--- src/rtl/seseg_pkg.sv ---
// Shared constants for the seven-segment scanner.
// Segment codes are active-low, bit0=a ... bit6=g.
package seseg_pkg;

   localparam logic [6:0] SEG_OFF = 7'b1111111;

   localparam logic [6:0] SEG_0 = 7'b1000000;
   localparam logic [6:0] SEG_1 = 7'b1111001;
   localparam logic [6:0] SEG_2 = 7'b0100100;
   localparam logic [6:0] SEG_3 = 7'b0110000;
   localparam logic [6:0] SEG_4 = 7'b0011001;
   localparam logic [6:0] SEG_5 = 7'b0010010;
   localparam logic [6:0] SEG_6 = 7'b0000010;
   localparam logic [6:0] SEG_7 = 7'b1011000;
   localparam logic [6:0] SEG_8 = 7'b0000000;
   localparam logic [6:0] SEG_9 = 7'b0010000;
   localparam logic [6:0] SEG_A = 7'b0001000;
   localparam logic [6:0] SEG_B = 7'b0000011;
   localparam logic [6:0] SEG_C = 7'b1000110;
   localparam logic [6:0] SEG_D = 7'b0100001;
   localparam logic [6:0] SEG_E = 7'b0000110;
   localparam logic [6:0] SEG_F = 7'b0001110;

endpackage

--- src/rtl/hex7_dec.sv ---
// Combinational hex nibble to active-low segment decoder.
module hex7_dec
   import seseg_pkg::*;
(
   input  logic [3:0] nibble,
   output logic [6:0] seg
);

   always_comb begin
      seg = SEG_OFF;
      case (nibble)
         4'h0: seg = SEG_0;
         4'h1: seg = SEG_1;
         4'h2: seg = SEG_2;
         4'h3: seg = SEG_3;
         4'h4: seg = SEG_4;
         4'h5: seg = SEG_5;
         4'h6: seg = SEG_6;
         4'h7: seg = SEG_7;
         4'h8: seg = SEG_8;
         4'h9: seg = SEG_9;
         4'hA: seg = SEG_A;
         4'hB: seg = SEG_B;
         4'hC: seg = SEG_C;
         4'hD: seg = SEG_D;
         4'hE: seg = SEG_E;
         4'hF: seg = SEG_F;
         default: seg = SEG_OFF;
      endcase
   end

endmodule

--- src/rtl/seseg_scan.sv ---
// Multiplexed seven-segment scanner with dead time, blanking,
// blinking and leading-zero suppression; all outputs registered.
module seseg_scan
   import seseg_pkg::*;
#(
   parameter int NUM_DIGITS  = 4,
   parameter int CLK_DIV     = 50000,
   parameter int DEAD_CYCLES = 16,
   parameter int BLINK_SCANS = 64
) (
   input  logic                    clk,
   input  logic                    rst_n,
   input  logic [4*NUM_DIGITS-1:0] value,
   input  logic                    load,
   input  logic [NUM_DIGITS-1:0]   dp,
   input  logic [NUM_DIGITS-1:0]   blank_mask,
   input  logic [NUM_DIGITS-1:0]   blink_mask,
   input  logic                    lz_en,
   output logic [6:0]              seg,
   output logic                    dp_n,
   output logic [NUM_DIGITS-1:0]   an
);

   localparam int PW = $clog2(CLK_DIV);
   localparam int IW = (NUM_DIGITS > 1) ? $clog2(NUM_DIGITS) : 1;
   localparam int SW = (BLINK_SCANS > 1) ? $clog2(BLINK_SCANS) : 1;

   localparam logic [PW-1:0] P_LAST = PW'(CLK_DIV - 1);
   localparam logic [PW-1:0] P_DEAD = PW'(DEAD_CYCLES);
   localparam logic [IW-1:0] I_LAST = IW'(NUM_DIGITS - 1);
   localparam logic [SW-1:0] S_LAST = SW'(BLINK_SCANS - 1);

   generate
      if (NUM_DIGITS < 1 || NUM_DIGITS > 8) begin : g_bad_digits
         $error("seseg_scan: NUM_DIGITS must be 1..8");
      end
      if (CLK_DIV < 2) begin : g_bad_div
         $error("seseg_scan: CLK_DIV must be >= 2");
      end
      if (DEAD_CYCLES < 0 || DEAD_CYCLES > CLK_DIV - 1) begin : g_bad_dead
         $error("seseg_scan: DEAD_CYCLES must be 0..CLK_DIV-1");
      end
      if (BLINK_SCANS < 1) begin : g_bad_blink
         $error("seseg_scan: BLINK_SCANS must be >= 1");
      end
   endgenerate

   logic [PW-1:0]           presc;
   logic [IW-1:0]           idx;
   logic [SW-1:0]           scans;
   logic                    phase;
   logic [4*NUM_DIGITS-1:0] sh_value;
   logic [NUM_DIGITS-1:0]   sh_dp;
   logic [NUM_DIGITS-1:0]   sh_blank;
   logic [NUM_DIGITS-1:0]   sh_blink;

   logic                    wrap;
   logic [NUM_DIGITS-1:0]   supp;
   logic                    hi_zero;
   logic [3:0]              nib;
   logic [6:0]              code;
   logic                    dark;
   logic                    lit;
   logic [NUM_DIGITS-1:0]   onehot;
   logic [6:0]              seg_nxt;
   logic                    dp_n_nxt;

   assign wrap = (presc == P_LAST);
   assign nib  = sh_value[{idx, 2'b00} +: 4];

   hex7_dec u_dec (
      .nibble (nib),
      .seg    (code)
   );

   // Digit k is blank when it and everything above it is zero.
   always_comb begin
      supp    = '0;
      hi_zero = 1'b1;
      for (int k = NUM_DIGITS - 1; k > 0; k--) begin
         hi_zero = hi_zero && (sh_value[4*k +: 4] == 4'h0);
         supp[k] = lz_en && hi_zero;
      end
   end

   always_comb begin
      dark        = sh_blank[idx] | (sh_blink[idx] & phase) | supp[idx];
      lit         = (presc >= P_DEAD) && !dark;
      onehot      = '0;
      onehot[idx] = lit;
      seg_nxt     = lit ? code : SEG_OFF;
      dp_n_nxt    = lit ? ~sh_dp[idx] : 1'b1;
   end

   always_ff @(posedge clk or negedge rst_n) begin
      if (!rst_n) begin
         presc    <= '0;
         idx      <= '0;
         scans    <= '0;
         phase    <= 1'b0;
         sh_value <= '0;
         sh_dp    <= '0;
         sh_blank <= '0;
         sh_blink <= '0;
         seg      <= SEG_OFF;
         dp_n     <= 1'b1;
         an       <= '1;
      end else begin
         presc <= wrap ? '0 : presc + 1'b1;
         if (wrap) begin
            idx <= (idx == I_LAST) ? '0 : idx + 1'b1;
            if (idx == I_LAST) begin
               if (scans == S_LAST) begin
                  scans <= '0;
                  phase <= ~phase;
               end else begin
                  scans <= scans + 1'b1;
               end
            end
         end
         if (load) begin
            sh_value <= value;
            sh_dp    <= dp;
            sh_blank <= blank_mask;
            sh_blink <= blink_mask;
         end
         seg  <= seg_nxt;
         dp_n <= dp_n_nxt;
         an   <= ~onehot;
      end
   end

endmodule

--- config.mk ---
export PLATFORM = asap7
export DESIGN_NAME = seseg_scan
export DESIGN_NICKNAME = d
export VERILOG_FILES = /design/src/rtl/seseg_pkg.sv /design/src/rtl/hex7_dec.sv /design/src/rtl/seseg_scan.sv
export SDC_FILE = /design/constraint.sdc
export NUM_CORES = 1
export LEC_CHECK = 0
export BUFFER_PORTS_ARGS = -buffer_cell BUFx2_ASAP7_75t_R
export CELL_PAD_IN_SITES_DETAIL_PLACEMENT = 2
export CELL_PAD_IN_SITES_GLOBAL_PLACEMENT = 2
export CORE_MARGIN = 1
export CORE_UTILIZATION = 41
export CORNER = TC
export DETAILED_ROUTE_END_ITERATION = 7
export MAX_ROUTING_LAYER = M5
export PLACE_DENSITY_LB_ADDON = 0.1
export SLEW_MARGIN = 0
export SYNTH_ARGS = -nofsm -noshare
export SYNTH_HDL_FRONTEND = slang
export SYNTH_SLANG_ARGS = --single-unit
--- constraint.sdc ---
# times in ps, capacitances in fF
create_clock -name clk -period 370 [get_ports clk]
set_input_delay 74 -clock clk [delete_from_list [all_inputs] [get_ports clk]]
set_output_delay 74 -clock clk [all_outputs]
set_load 3 [all_outputs]
# Word-level counts from Yosys, hierarchy flattened
# Memories as Yosys holds them, arrays and structs flattened.
# Cells that the tools add are included.
# W data, S select, Z words.
word_totals:
  regBits: 65
  mem_bits_ro: 112
  input_bits: 32
  out_inout_bits: 12
  elab_cells: 57
  mem_count: 1
classes:
  add_sub_neg: 3
  order_cmp: 3
  n_eq_ne: 3
  shift: 1
  mux: 15
  bitwise_logic: 7
  reduce_logical: 13
memory_table:
  columns: ["memory", "words", "word_bits", "rd", "rd_clocked_by_memory_dff", "wr", "line_no", "text"]
  rows:
  - ["(name not given)", 16, 7, 1, 0, 0, "hex7_dec.sv:11", "case (nibble)"]
ops:
  columns: ["operator", "count"]
  rows:
  - ["$add A16 B1 Y16 const B", 1]
  - ["$eq A16 B16 Y1 const B", 1]
  - ["$ge A16 B5 Y1 const B", 1]
  - ["$mux W16", 1]
  - ["$shiftx A16 B5 Y4", 1]
  - ["$logic_not A4 Y1", 3]
  - ["$bmux W1 S2", 4]
  - ["$logic_and A1 B1 Y1", 7]
  - ["$mux W7", 1]
  - ["$add A6 B1 Y6 const B", 1]
  - ["$eq A6 B6 Y1 const B", 1]
  - ["$mux W1", 6]
  - ["$mux W6", 1]
  - ["$and A4 B4 Y4", 1]
  - ["$not A4 Y4", 1]
  - ["$lt A2 B3 Y1 const B", 1]
  - ["$reduce_and A3 Y1", 1]
  - ["$add A2 B1 Y2 const B", 1]
  - ["$demux W1 S2", 1]
  - ["$eq A2 B2 Y1 const B", 1]
  - ["$ge A2 B1 Y1 const B", 1]
  - ["$mux W2", 1]
  - ["$not A1 Y1", 2]
  - ["$or A1 B1 Y1", 2]
  - ["3 further kinds", 3]

# Logic depth before layout (Yosys ltp)
# Gate-level depths: netlist of the first run.
logic_depth:
  word_depth: 11
  mapped_depth: 8
  depth_no_buf: 5

# Cells and area by module
# From an unflattened synthesis of the first run, not the netlist that was laid out.
hier_totals:
  hier_cells: 317
  area_unflattened_um2: 48.027
modules_own_cells:
  columns: ["mod", "n_inst", "cells_each", "area_each_um2", "seq_area_each_um2"]
  rows:
  - ["seseg_scan", 1, 283, 44.892, 24.640]
  - ["hex7_dec", 1, 34, 3.135, 0.000]

# Worst setup path before layout of the first run
# OpenSTA, ideal clock, no wires.
synth_timing:
  path_kind: "register -> register"
  start: "register presc[0]"
  end: "register presc[15]"
  t_arrival_ps: 311.5
  t_required_ps: 351.5
  setup_slack_ps: 39.9
  stages_incl_launch_ff: 6
  period_less_slack_ps: 330.1
  cell_sequence: "DFFASRHQNx1 -> OR5x1 -> OR5x1 -> OR5x1 -> XOR2x2 -> AND2x4"
synth_between:
  elab_chain_len: 2
  elab_cells_between_ends: 3
synth_lines:
  columns: ["element", "line_no", "text"]
  rows:
  - ["from (decl)", "seseg_scan.sv:48", "logic [PW-1:0] presc;"]
  - ["from (signal assigned)", "seseg_scan.sv:109", "presc <= wrap ? '0 : presc + 1'b1;"]
  - ["$add A16 B1 Y16 / $eq A16 B16 Y1 (equally long branches)", "seseg_scan.sv:109, seseg_scan.sv:68", null]
  - ["$mux W16 *", "seseg_scan.sv:109", null]
# Every way passes the cells marked *; elsewhere a longest branch is shown, timed or not.
# A chain may end at the register's enable or synchronous reset.

# Worst setup path in the final report of the first run
layout_timing:
  start: "register presc[1]"
  end: "register scans[5]"
layout_between:
  elab_chain_len: 2
layout_lines:
  columns: ["element", "line_no", "text"]
  rows:
  - ["$eq A16 B16 Y1", "seseg_scan.sv:68", "assign wrap = (presc == P_LAST);"]
  - ["$reduce_and A2 Y1 (no line)", null, null]
  - ["to (signal assigned)", "seseg_scan.sv:117", "scans <= scans + 1'b1;"]
  - ["to (decl)", "seseg_scan.sv:50", "logic [SW-1:0] scans;"]
# No other way between the ends.

==> results by stage, run 1 <==
Placement:
- The post-detailed-placement half-perimeter wirelength is 697.4 µm.
- After detailed placement, the total cell area comes to 56.00 µm².
- The worst-case setup slack after placement is 32.82 ps.
- At the end of routability-driven placement, the weighted congestion stood at 0.5531.
- During placement, the flow inserted port buffers numbering 43.

Route:
- The first detailed-routing pass took 2 iterations.
- The average detailed-routed wire length per instance is 1.859 µm.
- Detailed routing inserted a total of 3119 vias.
- The average vias per placed instance is 6.263.
- In the routed design, unresolved DRC markers number 0.
- The number of nets with antenna violations after detailed routing is 0.
- The number of DRC violations after detailed-routing iteration 0 is 92.
- Summed over all layers, the routed wires come to 926 µm.

Yosys:
- The synthesized area per cell is 0.1602 µm².
- The register area share after synthesis is 51.62%.
- The dominant combinational cell family by area after synthesis is simple AND/OR/NAND/NOR gates.
- For this run, the number of Yosys warnings is 1.
- The dominant register cell in the synthesized netlist is DFFASRHQNx1_ASAP7_75t_R.
- The simple-gate area share of the yosys netlist is 20.71%.
- The synthesized cell area is 47.74 µm².
- Counting flops with an async set or reset pin after synthesis yields a share of 100.0%.
- Counting flops and latches in the post-synthesis netlist gives 65.
- The synthesized-area fraction occupied by ao, oa, aoi and oai cells is 17.56%.
- The biggest area consumer among synthesized cells is DFFASRHQNx1_ASAP7_75t_R.
- The xor/xnor cell area share of the yosys netlist is 5.712%.
- The cell count after synthesis came out at 298.
- Of the total synthesized cell area, the portion taken by full adders, half adders and majority gates is 0%.
- Summed over its instances, the top area cell type makes up 51.62% of the synthesized netlist area.
- The count of different cell masters after synthesis is 28.
- Yosys attributes the largest share of cell area to DFFASRHQNx1_ASAP7_75t_R 52%, AO21x1_ASAP7_75t_R 6.4%, XOR2x2_ASAP7_75t_R 4.4%.

Die:
- Once the floorplan was initialized, standard cells occupied 42.19% of the core.
- Measured along the y axis, the die boundary spans 12.79 µm.
- The number of standard-cell rows in the floorplan is 39.
- The core box area is 113.2 µm².
- In this run the count of I/O pins placed on the die edge is 44.
- The chip width is 12.79 µm.
- The die covers 163.6 µm².

Power and ir drop:
- The leakage power is 38.32 nW.
- After layout, the design draws a total of 0.0003987 W.
- Dividing total power by cell area gives a power density of 6890 nW/µm².
- The peak ir drop on the vdd network is 2.928 mV.

Timing:
- After layout, the minimum clock period comes to 338.5 ps.
- The count of endpoints failing hold in the final timing report is 0.
- The final cycle utilization of the critical path is 91.49%.
- Headroom to the max-slew limit came out at 56.78%.
- The slack of the critical path is 31.48 ps.
- Setup repair after global routing left no endpoint under its margin.
- The final-report setup violation count is 0.
- For the final routed database, the setup TNS stands at 0 ps.
- Timing would allow up to 2.954 GHz.
- At the pin with the least slew margin, the transition time is 138.3 ps.
- The clock arrives with 3.398 ps of skew.
- The max-slew violation count is 0.

Worst setup path:
- At the worst endpoint, the arrival time is 385 ps.
- The category of the most critical setup path is reg2reg.
- In this design, the critical path's most frequently occurring cell is OR5x1_ASAP7_75t_R.
- The launching point of the worst reg2reg path is presc[1].
- Along the worst path, the maximum fanout reaches 6.
- For the worst setup path, the data required time is 417 ps.
- The library cell contributing the largest single delay on the critical path is DFFASRHQNx1_ASAP7_75t_R.
- Counting cells, the worst reg-to-reg path comes to 5.
- The worst register-to-register path has a setup slack of 31 ps.
- The worst setup path is captured at a flip-flop.
- The critical path goes through OR4x1 > OR3x1 > OR5x1 > OR5x1 > XOR2x2.
- The launching element type of the critical path is a flip-flop.
- The timing startpoint of the critical path is presc[1].
- The worst register-to-register path ends at scans[5].
- The most critical setup path has its endpoint at scans[5].
- For this run, the slowest stage of the critical path takes 78 ps.

Outcome:
- The run finished with clean final reports.

Clock tree:
- The TritonCTS buffer count is 9.
- After clock tree synthesis, the repair step resized 0 gates.
- The clock tree from TritonCTS is built.
- Clock-pin slew was measured on the worst setup and hold paths at 21 ps.
- The number of buffers added to fix hold violations after cts is 0.
- The maximum level of the CTS H-tree is 3.
- The clock passes through at most 2 buffers.
- The number of clock sinks is 65.
- The clock reaches the later pin of the worst-skew pair after 62 ps.
- In this run the post-CTS setup repair buffer count came out at 0.
- The clock tree root driver cell is BUFx4_ASAP7_75t_R.

Worst hold path:
- The worst hold path belongs to the class in2async.

Cells and area:
- The area growth from synthesis to layout is 21.23%.
- The share of cells above drive strength 1 is 33.10%.
- The count of filler cells inserted in the layout is 754.
- Once layout is complete, the utilization of the core stands at 51.14%.
- The finished cells cover 57.87 µm².
- The number of antenna diodes in the final layout is 0.
- The net count of the finished layout is 447.

GRT:
- The number of global-route vias before repair is 3202.
- The first global-routing pass estimated 1551 µm of wire.
- The largest net degree at the start of global routing is 27.
- After global routing the overflow that remains totals 0.
- Global routing consumed, over all layers together, 9.582% of the routing resources.

Job:
- The max-capacitance violation count is 0.
[stage by stage]
| stage | hold slack (ps) | std cells |
|---|---|---|
| finish | 23.71 | 498 |
| global placement | 69.67 | 482 |
| floorplan | 47.33 | 362 |
| CTS | 25.02 | 498 |
| global route | 23.03 | 498 |
| detailed placement | 71.77 | 482 |
[cell families (layout without fill, tap and decap cells)]
logic type	Yosys count	in the layout
compound gates	71	71
xor+xnor	17	17
buf+inv	37	95
flops	65	65
other cells	1	65
simple gates	107	107
[cell usage in the layout (no fill, tap or decap), types with 3 or more instances in the layout]
cell type,instances
AND5x1_ASAP7_75t_R,3
INVx1_ASAP7_75t_R,23
AND3x1_ASAP7_75t_R,8
XNOR2x2_ASAP7_75t_R,4
BUFx4_ASAP7_75t_R,9
XOR2x2_ASAP7_75t_R,13
OAI21x1_ASAP7_75t_R,4
OR2x2_ASAP7_75t_R,4
BUFx3_ASAP7_75t_R,12
OR4x1_ASAP7_75t_R,7
OR3x1_ASAP7_75t_R,15
DFFASRHQNx1_ASAP7_75t_R,65
BUFx2_ASAP7_75t_R,45
AND4x1_ASAP7_75t_R,4
AOI211x1_ASAP7_75t_R,4
NOR2x1_ASAP7_75t_R,22
OA211x2_ASAP7_75t_R,11
OA21x2_ASAP7_75t_R,5
TIEHIx1_ASAP7_75t_R,65
AO211x2_ASAP7_75t_R,7
BUFx8_ASAP7_75t_R,3
NAND2x1_ASAP7_75t_R,15
AO221x1_ASAP7_75t_R,4
OR5x1_ASAP7_75t_R,5
AO21x1_ASAP7_75t_R,35
AND2x2_ASAP7_75t_R,22
[layout make-up]
class,instances,area (µm²),share of cell area (%)
inverters,24,1.064,1.839
flip-flops and latches,65,24.64,42.58
clock inverters,1,0.07290,0.1260
repair buffers,55,4.184,7.231
multi-input cells,195,21.00,36.28
tie cells,65,2.843,4.913
clock buffers,15,1.793,3.099
well taps,78,2.274,3.930
[where the power goes]
group	switching [W]	internal [W]	leakage, nW
logic	0.0000364	0.0000317	25.1
registers	0.00000808	0.000163	10.9
clock network	0.0000715	0.0000880	2.31
total	0.000116	0.000283	38.3
[state kept, by name, summed over array words and instances, names as in the netlist]
| name | cells |
|---|---|
| sh_value | 16 |
| sh_blank | 4 |
| dp_n | 1 |
| seg | 7 |
| idx | 2 |
| sh_blink | 4 |
| an | 4 |
| presc | 16 |
| phase | 1 |
| sh_dp | 4 |
| scans | 6 |
[per-layer routing]
layer	wire length, µm	global-route usage, %	vias up
M7	0	-	-
M1	-	-	1200
M4	44	1.919	31
M5	35	3.110	0
M6	0	-	0
M3	450	14.31	115
M2	396	16.87	1773
[worst min-delay path by stage]
stage,startpoint,end,slack [ps]
after floorplan,rst_n,an[0],47
after global placement,sh_blank[3],sh_blank[3],70
after detailed placement,sh_blank[3],sh_blank[3],72
after CTS,rst_n,sh_dp[1],25
after global routing,rst_n,sh_dp[1],23
final,rst_n,sh_dp[1],24
[worst max-delay path, delay by kind of cell (launching register included)]
family | cells | cell delay, ps
xor+xnor | 1 | 35
simple gates | 4 | 209
flops | 1 | 78
[synthesized netlist by cell type (all sizes together), types with 5 or more instances]
library cell	instances
OR3	15
NAND2	15
OR4	7
AO21	35
OR5	5
INV	24
DFFASRHQN	65
BUF	13
NOR2	22
AND2	23
AO211	7
OA211	11
OA21	5
AND3	8
XOR2	13
(Power assumes the default switching activity.)
==> run 2: changes to the inputs <==
Settings changed: MAX_ROUTING_LAYER M5 to not set.
==> results by stage, run 2 (synthesis results as in run 1) <==
Outcome:
- The flow ran to the end, and the final reports show no timing, DRC or antenna violations.

GRT:
- The largest net degree at the start of global routing is 27 (unchanged).
- The number of global-route vias before repair is 3165 (-1.2%).
- The total routing usage reported by global routing is 7.160% (-2.4 points).
- The aggregate global routing overflow is 0 (unchanged).
- The wire length of the first global-routing pass came to 1499 µm (-3.4%).

Placement:
- The placer's final routability congestion estimate came to 0.5150 (-6.9%).
- The post-detailed-placement half-perimeter wirelength is 687.5 µm (-1.4%).
- The count of buffers from port buffering is 43 (unchanged).

Worst setup path:
- The largest fanout of any net on the critical path is 6 (unchanged).
- The arrival time at the worst endpoint came to 383 ps (-2 ps).
- The type of destination of the critical path is a flip-flop.
- The number of cell instances on the worst register-to-register path was 5 (unchanged).
- The worst endpoint required time is 416 ps (about the same).
- The reg-to-reg critical path endpoint is scans[5].
- The category of the most critical setup path is reg2reg.
- The worst register-to-register path begins at presc[1].
- STA classifies the critical path startpoint as a flip-flop.
- The setup slack on the worst flop-to-flop path is 33 ps (about the same).

Power and ir drop:
- The combinational share of power is 17.6% (+0.5 points).
- The peak ir drop on the vdd network is 3.072 mV (+4.9%).
- The switching share of total power was 30.08% (+0.98 points).
- The switching component of the power came to 0.0001161 W (about the same).
- The internal power of the cells is 0.0002698 W (-4.5%).
- The overall power consumption is 0.0003860 W (-3.2%).
- The relative contribution of the clock network to total power came to 38.2% (-1.8 points).
- The part of the total power dissipated in sequential elements came to 44.3% (+1.4 points).
- The power density over the cells is 6694 nW/µm² (-2.8%).
- The leakage power is 38.02 nW (-0.78%).

Route:
- The length of the first detailed-routing pass in iterations is 3 (+1).
- The number of DRC violations after detailed-routing iteration 0 is 63 (-32%).
- The wire length on M4 came to 52 µm (+18%).
- The aggregate routed wire length is 910 µm (-1.7%).
- The average detailed-routed wire length per instance is 1.831 µm (-1.5%).
- The number of nets with antenna violations after detailed routing is 0 (unchanged).
- The average vias per placed instance is 6.207 (-0.89%).
- The total number of vias is 3085 (-1.1%).
- The M2 wire length is 392 µm (-1.0%).
- The sum of M3 wire segment lengths after detailed routing is 429 µm (-4.7%).
- The DRC violation count after routing is 0 (unchanged).

Clock tree:
- The number of clock sinks is 65 (unchanged).
- The TritonCTS buffer count is 9 (unchanged).
- The maximum level of the CTS H-tree is 3 (unchanged).
- The count of instances resized after the clock tree is built is 0 (unchanged).
- The setup fix buffers added after clock tree synthesis came to 0 (unchanged).
- TritonCTS built the clock tree.
- The cell sitting at the root of the clock tree is a BUFx4_ASAP7_75t_R.
- The clock-pin slew on the worst setup and hold paths is 21 ps (about the same).
- The number of buffers added to fix hold violations after cts is 0 (unchanged).
- The maximum buffer depth of the clock tree is 2 (unchanged).
- The insertion delay of the later-clocked pin in the worst-skew pair is 63 ps (about the same).

Timing:
- The final-report setup violation count is 0 (unchanged).
- The count of endpoints failing hold in the final timing report was 0 (unchanged).
- Setup repair after global routing left no endpoint under its margin.
- The minimum clock period was 337.3 ps (-1.215 ps).
- The final setup TNS was 0 ps (unchanged).
- The actual slew at the worst max-slew pin is 132.2 ps (-6.120 ps).
- The headroom to the max-slew limit is 58.69% (+1.9 points).
- The max-slew violation count is 0 (unchanged).
- The final cycle utilization of the critical path came to 91.16% (-0.33 points).
- The largest clock skew in the final design is 4.494 ps (+1.096 ps).
- The upper clock frequency limit is 2.965 GHz (+0.36%).

Die:
- The number of standard-cell rows in the floorplan was 39 (unchanged).
- The initial core utilization was 42.19% (unchanged).
- The height of the die was 12.79 µm (unchanged).
- The core box area came to 113.2 µm² (unchanged).
- The chip width is 12.79 µm (unchanged).
- The number of top-level design ports is 44 (unchanged).
- The floorplan die area was 163.6 µm² (unchanged).

Cells and area:
- The number of diodes added for antenna fixing is 0 (unchanged).
- From synthesis to final layout, the design area changed by 20.80%.
- The largest registers in the layout are presc (16), sh_value (16), seg (7).
- The share of the core filled with cells is 50.96% (-0.18 points).
- The share of cells above drive strength 1 was 32.94% (-0.16 points).
- The library cells used most frequently in the layout, excluding fill and tap cells, are 65 x DFFASRHQNx1_ASAP7_75t_R, 65 x TIEHIx1_ASAP7_75t_R, 44 x BUFx2_ASAP7_75t_R.
- The layout net count is 447 (unchanged).

Job:
- The max-capacitance violation count is 0 (unchanged).

Worst hold path:
- The type of the most critical hold path is in2async.
==> run 2: changes by cell type in the layout (fill, tap and decap cells not counted) <==
cell	previous run	this run
BUFx10_ASAP7_75t_R	1	0
BUFx2_ASAP7_75t_R	45	44
INVx3_ASAP7_75t_R	1	2
==> run 2: worst max-delay path, cell delays in order, from the launching register on <==
cell and delay, ps:
DFFASRHQNx1_ASAP7_75t_R 77, OR4x1_ASAP7_75t_R 49, OR3x1_ASAP7_75t_R 38, OR5x1_ASAP7_75t_R 68, OR5x1_ASAP7_75t_R 54, XOR2x2_ASAP7_75t_R 35
==> run 2: area by class of cell <==
class                           count  area [µm²]
Clock buffer                       13       1.516
Clock inverter                      2      0.1458
Fill cell                         747       55.49
Inverter                           24       1.064
Multi-Input combinational cell    195       21.00
Sequential cell                    65       24.64
Tap cell                           78       2.274
Tie cell                           65       2.843
Timing Repair Buffer               55       4.184
==> run 2: power by group through the flow <==
| stage | sequential (W) | clock, W | combinational [W] |
|---|---|---|---|
| 2_1_floorplan | 0.000174 | 0 | 0.0000495 |
| 3_3_place_gp | 0.000175 | 0 | 0.0000671 |
| 3_5_place_dp | 0.000175 | 0 | 0.0000679 |
| 4_1_cts | 0.000171 | 0.000150 | 0.0000681 |
| 5_1_grt | 0.000172 | 0.000157 | 0.0000724 |
| 6_report | 0.000171 | 0.000147 | 0.0000678 |
==> run 2: how the worst max path moves through the flow <==
stage / from / to
after floorplan: presc[0] / presc[15]
after global placement: presc[1] / scans[5]
after detailed placement: presc[1] / scans[5]
after CTS: presc[1] / scans[5]
after global routing: presc[1] / scans[5]
final: presc[1] / scans[5]
==> run 2: metal layers <==
layer	up-vias	track usage [%]	part of all wire, %
M1	1199	-	-
M2	1756	16.45	43
M3	97	13.51	47
M4	33	2.040	5.7
M5	0	3.461	3.8
M6	0	0	0
M7	-	0	0
==> run 2: metrics by stage <==
| step | hold slack [ps] | worst slack, ps | area [µm²] | instances |
|---|---|---|---|---|
| 3_5_place_dp | 71.48 | 35.04 | 56.00 | 482 |
| 4_1_cts | 24.27 | 30.72 | 57.66 | 497 |
| 2_1_floorplan | 47.33 | 39.95 | 50.53 | 362 |
| 6_report | 23.28 | 32.69 | 57.66 | 497 |
| 5_1_grt | 21.69 | 22.42 | 57.66 | 497 |
| 3_3_place_gp | 69.68 | 38.43 | 56.00 | 482 |
==> run 3: changes to the inputs <==
Settings changed: ABC_AREA set to 1, CORE_UTILIZATION 41 to 40, MAX_ROUTING_LAYER set to M5.
==> results by stage, run 3 <==
Worst setup path:
- The arrival time at the worst endpoint is 379 ps (-4 ps).
- The setup slack on the worst flop-to-flop path is 31 ps (-2 ps).
- In this run the critical register-to-register path is launched from idx[1].
- The worst endpoint required time came to 410 ps (-5 ps).
- The worst setup path is launched from a flip-flop.
- The largest fanout of any net on the critical path is 12 (+6).
- The number of cell instances on the worst register-to-register path came to 8 (+3).
- The delay of the slowest critical-path stage is 98 ps (+21 ps).
- The timing endpoint of the critical path is seg[3].
- The worst register-to-register path ends at seg[3].
- The cell type with the highest occurrence count on the critical path is NAND2x1_ASAP7_75t_R.
- STA classifies the critical path endpoint as a flip-flop.
- The timing startpoint of the critical path is idx[1].
- The critical path goes through INVx4 > NOR2x2 > NAND2x1 > NAND2x1 > NOR2x1 > NAND2x1 > NOR3x2 > NAND3x1.
- The worst setup path is of the reg2reg kind.
- The library cell contributing the largest single delay on the critical path is DFFASRHQNx1_ASAP7_75t_R.

Cells and area:
- The sequential cell area came to 24.64 µm² (unchanged).
- In the layout the commonest cells are 65 x DFFASRHQNx1_ASAP7_75t_R, 65 x TIEHIx1_ASAP7_75t_R, 58 x NOR2x1_ASAP7_75t_R.
- The layout net count is 524 (+17%).
- The share of cells above drive strength 1 is 22.33% (-11 points).
- In the final layout, the registers with the most flip-flops are presc (16), sh_value (16), seg (7).
- The area added between synthesis and finish is 16.79%.
- The number of diodes added for antenna fixing is 0 (unchanged).
- The area of the multi-input gates was 25.82 µm² (+23%).
- The final instance area was 64.01 µm² (+11%).
- The count of filler cells inserted in the layout was 924 (+24%).

Clock tree:
- The number of clock sinks came to 65 (unchanged).
- The tree is rooted in a BUFx4_ASAP7_75t_R.
- The count of instances resized after the clock tree is built is 0 (unchanged).
- The TritonCTS buffer count is 9 (unchanged).
- The maximum level of the CTS H-tree is 3 (unchanged).
- The setup fix buffers added after clock tree synthesis was 0 (unchanged).
- The clock tree from TritonCTS is built.
- The insertion delay of the later-clocked pin in the worst-skew pair came to 64 ps (about the same).
- The number of buffers added to fix hold violations after cts is 0 (unchanged).
- The maximum buffer depth of the clock tree is 2 (unchanged).
- The clock-pin slew on the worst setup and hold paths is 25 ps (+4 ps).

Yosys:
- The count of different cell masters after synthesis is 29 (+3.6%).
- The synthesis warning total is 1 (unchanged).
- The post-synthesis cell count is 383 (+29%).
- The flip-flop and latch count after synthesis is 65 (unchanged).
- Of all cell types, the one taking the most synthesized area is DFFASRHQNx1_ASAP7_75t_R.
- After synthesis, the most frequently instantiated cells are 65 x DFFASRHQNx1_ASAP7_75t_R, 58 x NOR2x1_ASAP7_75t_R, 57 x INVx1_ASAP7_75t_R.
- The proportion of synthesized flip-flops having asynchronous set or reset came to 100.0% (unchanged).
- The area share of the leading cell type in the synthesized netlist is 44.96% (-6.7 points).
- The synthesized cell area came to 54.81 µm² (+15%).
- The register area share after synthesis came to 44.96% (-6.7 points).
- For this run, the leading register cell type out of synthesis is DFFASRHQNx1_ASAP7_75t_R.
- After synthesis, the cell types taking the most area are DFFASRHQNx1_ASAP7_75t_R 45%, NOR2x1_ASAP7_75t_R 9.3%, NAND2x1_ASAP7_75t_R 6.7%.
- The most frequently used cell type in the post-synthesis netlist is DFFASRHQNx1_ASAP7_75t_R.
- The synthesized area per cell is 0.1431 µm² (-11%).

Timing:
- The final cycle utilization of the critical path is 91.60% (+0.44 points).
- The count of endpoints failing hold in the final timing report is 0 (unchanged).
- The upper clock frequency limit came to 2.950 GHz (-0.48%).
- Setup repair after global routing left no endpoint under its margin.
- The minimum hold slack was 26.11 ps (+2.828 ps).
- The largest clock skew in the final design is 5.198 ps (+0.7032 ps).
- The minimum clock period was 338.9 ps (+1.629 ps).
- The final-report setup violation count was 0 (unchanged).
- The headroom to the max-slew limit is 49.31% (-9.4 points).
- The max-slew violation count is 0 (unchanged).
- The slack of the critical path came to 31.07 ps (-1.629 ps).
- The actual slew at the worst max-slew pin came to 162.2 ps (+30.03 ps).
- The final setup TNS is 0 ps (unchanged).

Die:
- The height of the die is 13.71 µm (+7.2%).
- The initial core utilization is 40.47% (-1.7 points).
- The number of top-level design ports is 44 (unchanged).
- The chip width is 13.71 µm (+7.2%).
- The number of standard-cell rows in the floorplan is 43 (+10%).
- The core box area came to 135.4 µm² (+20%).
- The floorplan die area was 187.8 µm² (+15%).

GRT:
- The total routing usage reported by global routing is 9.158% (+2.0 points).
- The wire length of the first global-routing pass is 1690 µm (+13%).
- The largest net degree at the start of global routing is 57 (+110%).
- The aggregate global routing overflow is 0 (unchanged).
- The number of global-route vias before repair is 3502 (+11%).

Route:
- The number of DRC violations after detailed-routing iteration 0 came to 37 (-41%).
- The average detailed-routed wire length per instance is 1.751 µm (-4.4%).
- The number of nets with antenna violations after detailed routing was 0 (unchanged).
- The DRC violation count after routing is 0 (unchanged).
- The length of the first detailed-routing pass in iterations is 3 (unchanged).
- The total number of vias came to 3351 (+8.6%).
- The wire length on M4 came to 34 µm (-35%).
- The average vias per placed instance was 5.748 (-7.4%).
- The aggregate routed wire length came to 1021 µm (+12%).
- The M2 wire length came to 392 µm (unchanged).
- The sum of M3 wire segment lengths after detailed routing is 550 µm (+28%).

Placement:
- The worst-case setup slack after placement is 36.31 ps (+1.263 ps).
- The post-detailed-placement half-perimeter wirelength is 786.4 µm (+14%).
- The total placed instance area is 62.26 µm² (+11%).
- The count of buffers from port buffering came to 43 (unchanged).
- The placer's final routability congestion estimate is 0.5639 (+9.5%).

Power and ir drop:
- The switching share of total power is 34.84% (+4.8 points).
- The internal power of the cells is 0.0002635 W (-2.3%).
- The relative contribution of the clock network to total power is 38.2% (about the same).
- The combinational share of power is 19.0% (+1.4 points).
- The part of the total power dissipated in sequential elements is 42.8% (-1.5 points).
- The leakage power is 42.31 nW (+11%).
- The power density over the cells is 6320 nW/µm² (-5.6%).
- The overall power consumption is 0.0004045 W (+4.8%).
- The switching component of the power is 0.0001409 W (+21%).
- The peak ir drop on the vdd network was 1.959 mV (-36%).

Worst hold path:
- The worst hold path belongs to the class in2reg.

Job:
- The max-capacitance violation count was 0 (unchanged).

Outcome:
- The flow ran to the end, and the final reports show no timing, DRC or antenna violations.
[run 3: changes by cell type after synthesis, moves of 7 or more]
cell / before / now
OR4x1_ASAP7_75t_R: 7 / 0
OAI21x1_ASAP7_75t_R: 4 / 26
AND2x2_ASAP7_75t_R: 22 / 8
NAND3x1_ASAP7_75t_R: 1 / 9
OR3x1_ASAP7_75t_R: 15 / 1
NOR2x1_ASAP7_75t_R: 22 / 58
AOI21x1_ASAP7_75t_R: 0 / 15
AO211x2_ASAP7_75t_R: 7 / 0
OA211x2_ASAP7_75t_R: 11 / 0
NAND2x1_ASAP7_75t_R: 15 / 42
INVx1_ASAP7_75t_R: 23 / 57
[run 3: logic make-up (layout without fill, tap and decap cells)]
kind of cell / Yosys count / in the layout / synth area share (%)
buffers and inverters: 74 / 124 / 7.848
AO/OA/AOI/OAI: 83 / 83 / 16.17
XOR/XNOR: 17 / 17 / 4.975
flip-flops: 65 / 65 / 44.96
AND/OR/NAND/NOR: 143 / 143 / 25.96
other: 1 / 65 / 0.07981
[run 3: final cells by class]
type,instances,area share [%]
Multi-Input combinational cell,243,40.34
Sequential cell,65,38.50
Timing Repair Buffer,47,5.718
Tie cell,65,4.442
Inverter,61,4.351
Tap cell,86,3.918
Clock buffer,11,2.027
Clock inverter,5,0.7062
[run 3: per-layer routing]
metal  part of all wire, %  vias up  track usage (%)
M1                       -     1340                -
M2                      38     1882            14.17
M3                      54       89            15.05
M4                     3.3       40            1.852
M5                     4.2        0            3.172
M6                       0        0                -
M7                       0        -                -
[run 3: how the worst min path moves through the flow]
| stage | from | slack (ps) | depth (start not counted) | end |
|---|---|---|---|---|
| after floorplan | rst_n | 47 | 0 | an[0] |
| after global placement | presc[0] | 52 | 0 | presc[0] |
| after detailed placement | presc[0] | 54 | 0 | presc[0] |
| after CTS | blank_mask[0] | 24 | 2 | sh_blank[0] |
| after global routing | dp[2] | 20 | 2 | sh_dp[2] |
| final | blank_mask[0] | 26 | 2 | sh_blank[0] |
[run 3: per-stage QoR]
step	utilization (%)	std cells
after global routing	47.27	583
after CTS	47.27	583
after floorplan	-	447
final	47.27	583
after detailed placement	45.97	567
after global placement	45.97	567
[run 3: power groups by stage]
stage / combinational, W / clock [W] / sequential [W]
global route: 0.0000819 / 0.000164 / 0.000174
detailed placement: 0.0000771 / 0 / 0.000178
CTS: 0.0000773 / 0.000157 / 0.000174
finish: 0.0000767 / 0.000155 / 0.000173
global placement: 0.0000761 / 0 / 0.000178
floorplan: 0.0000586 / 0 / 0.000176
[run 3: worst max-delay path, delay by kind of cell (launching register included)]
kind | cells | cell delay, ps
flip-flops | 1 | 98
AND/OR/NAND/NOR | 7 | 179
buffers and inverters | 1 | 33
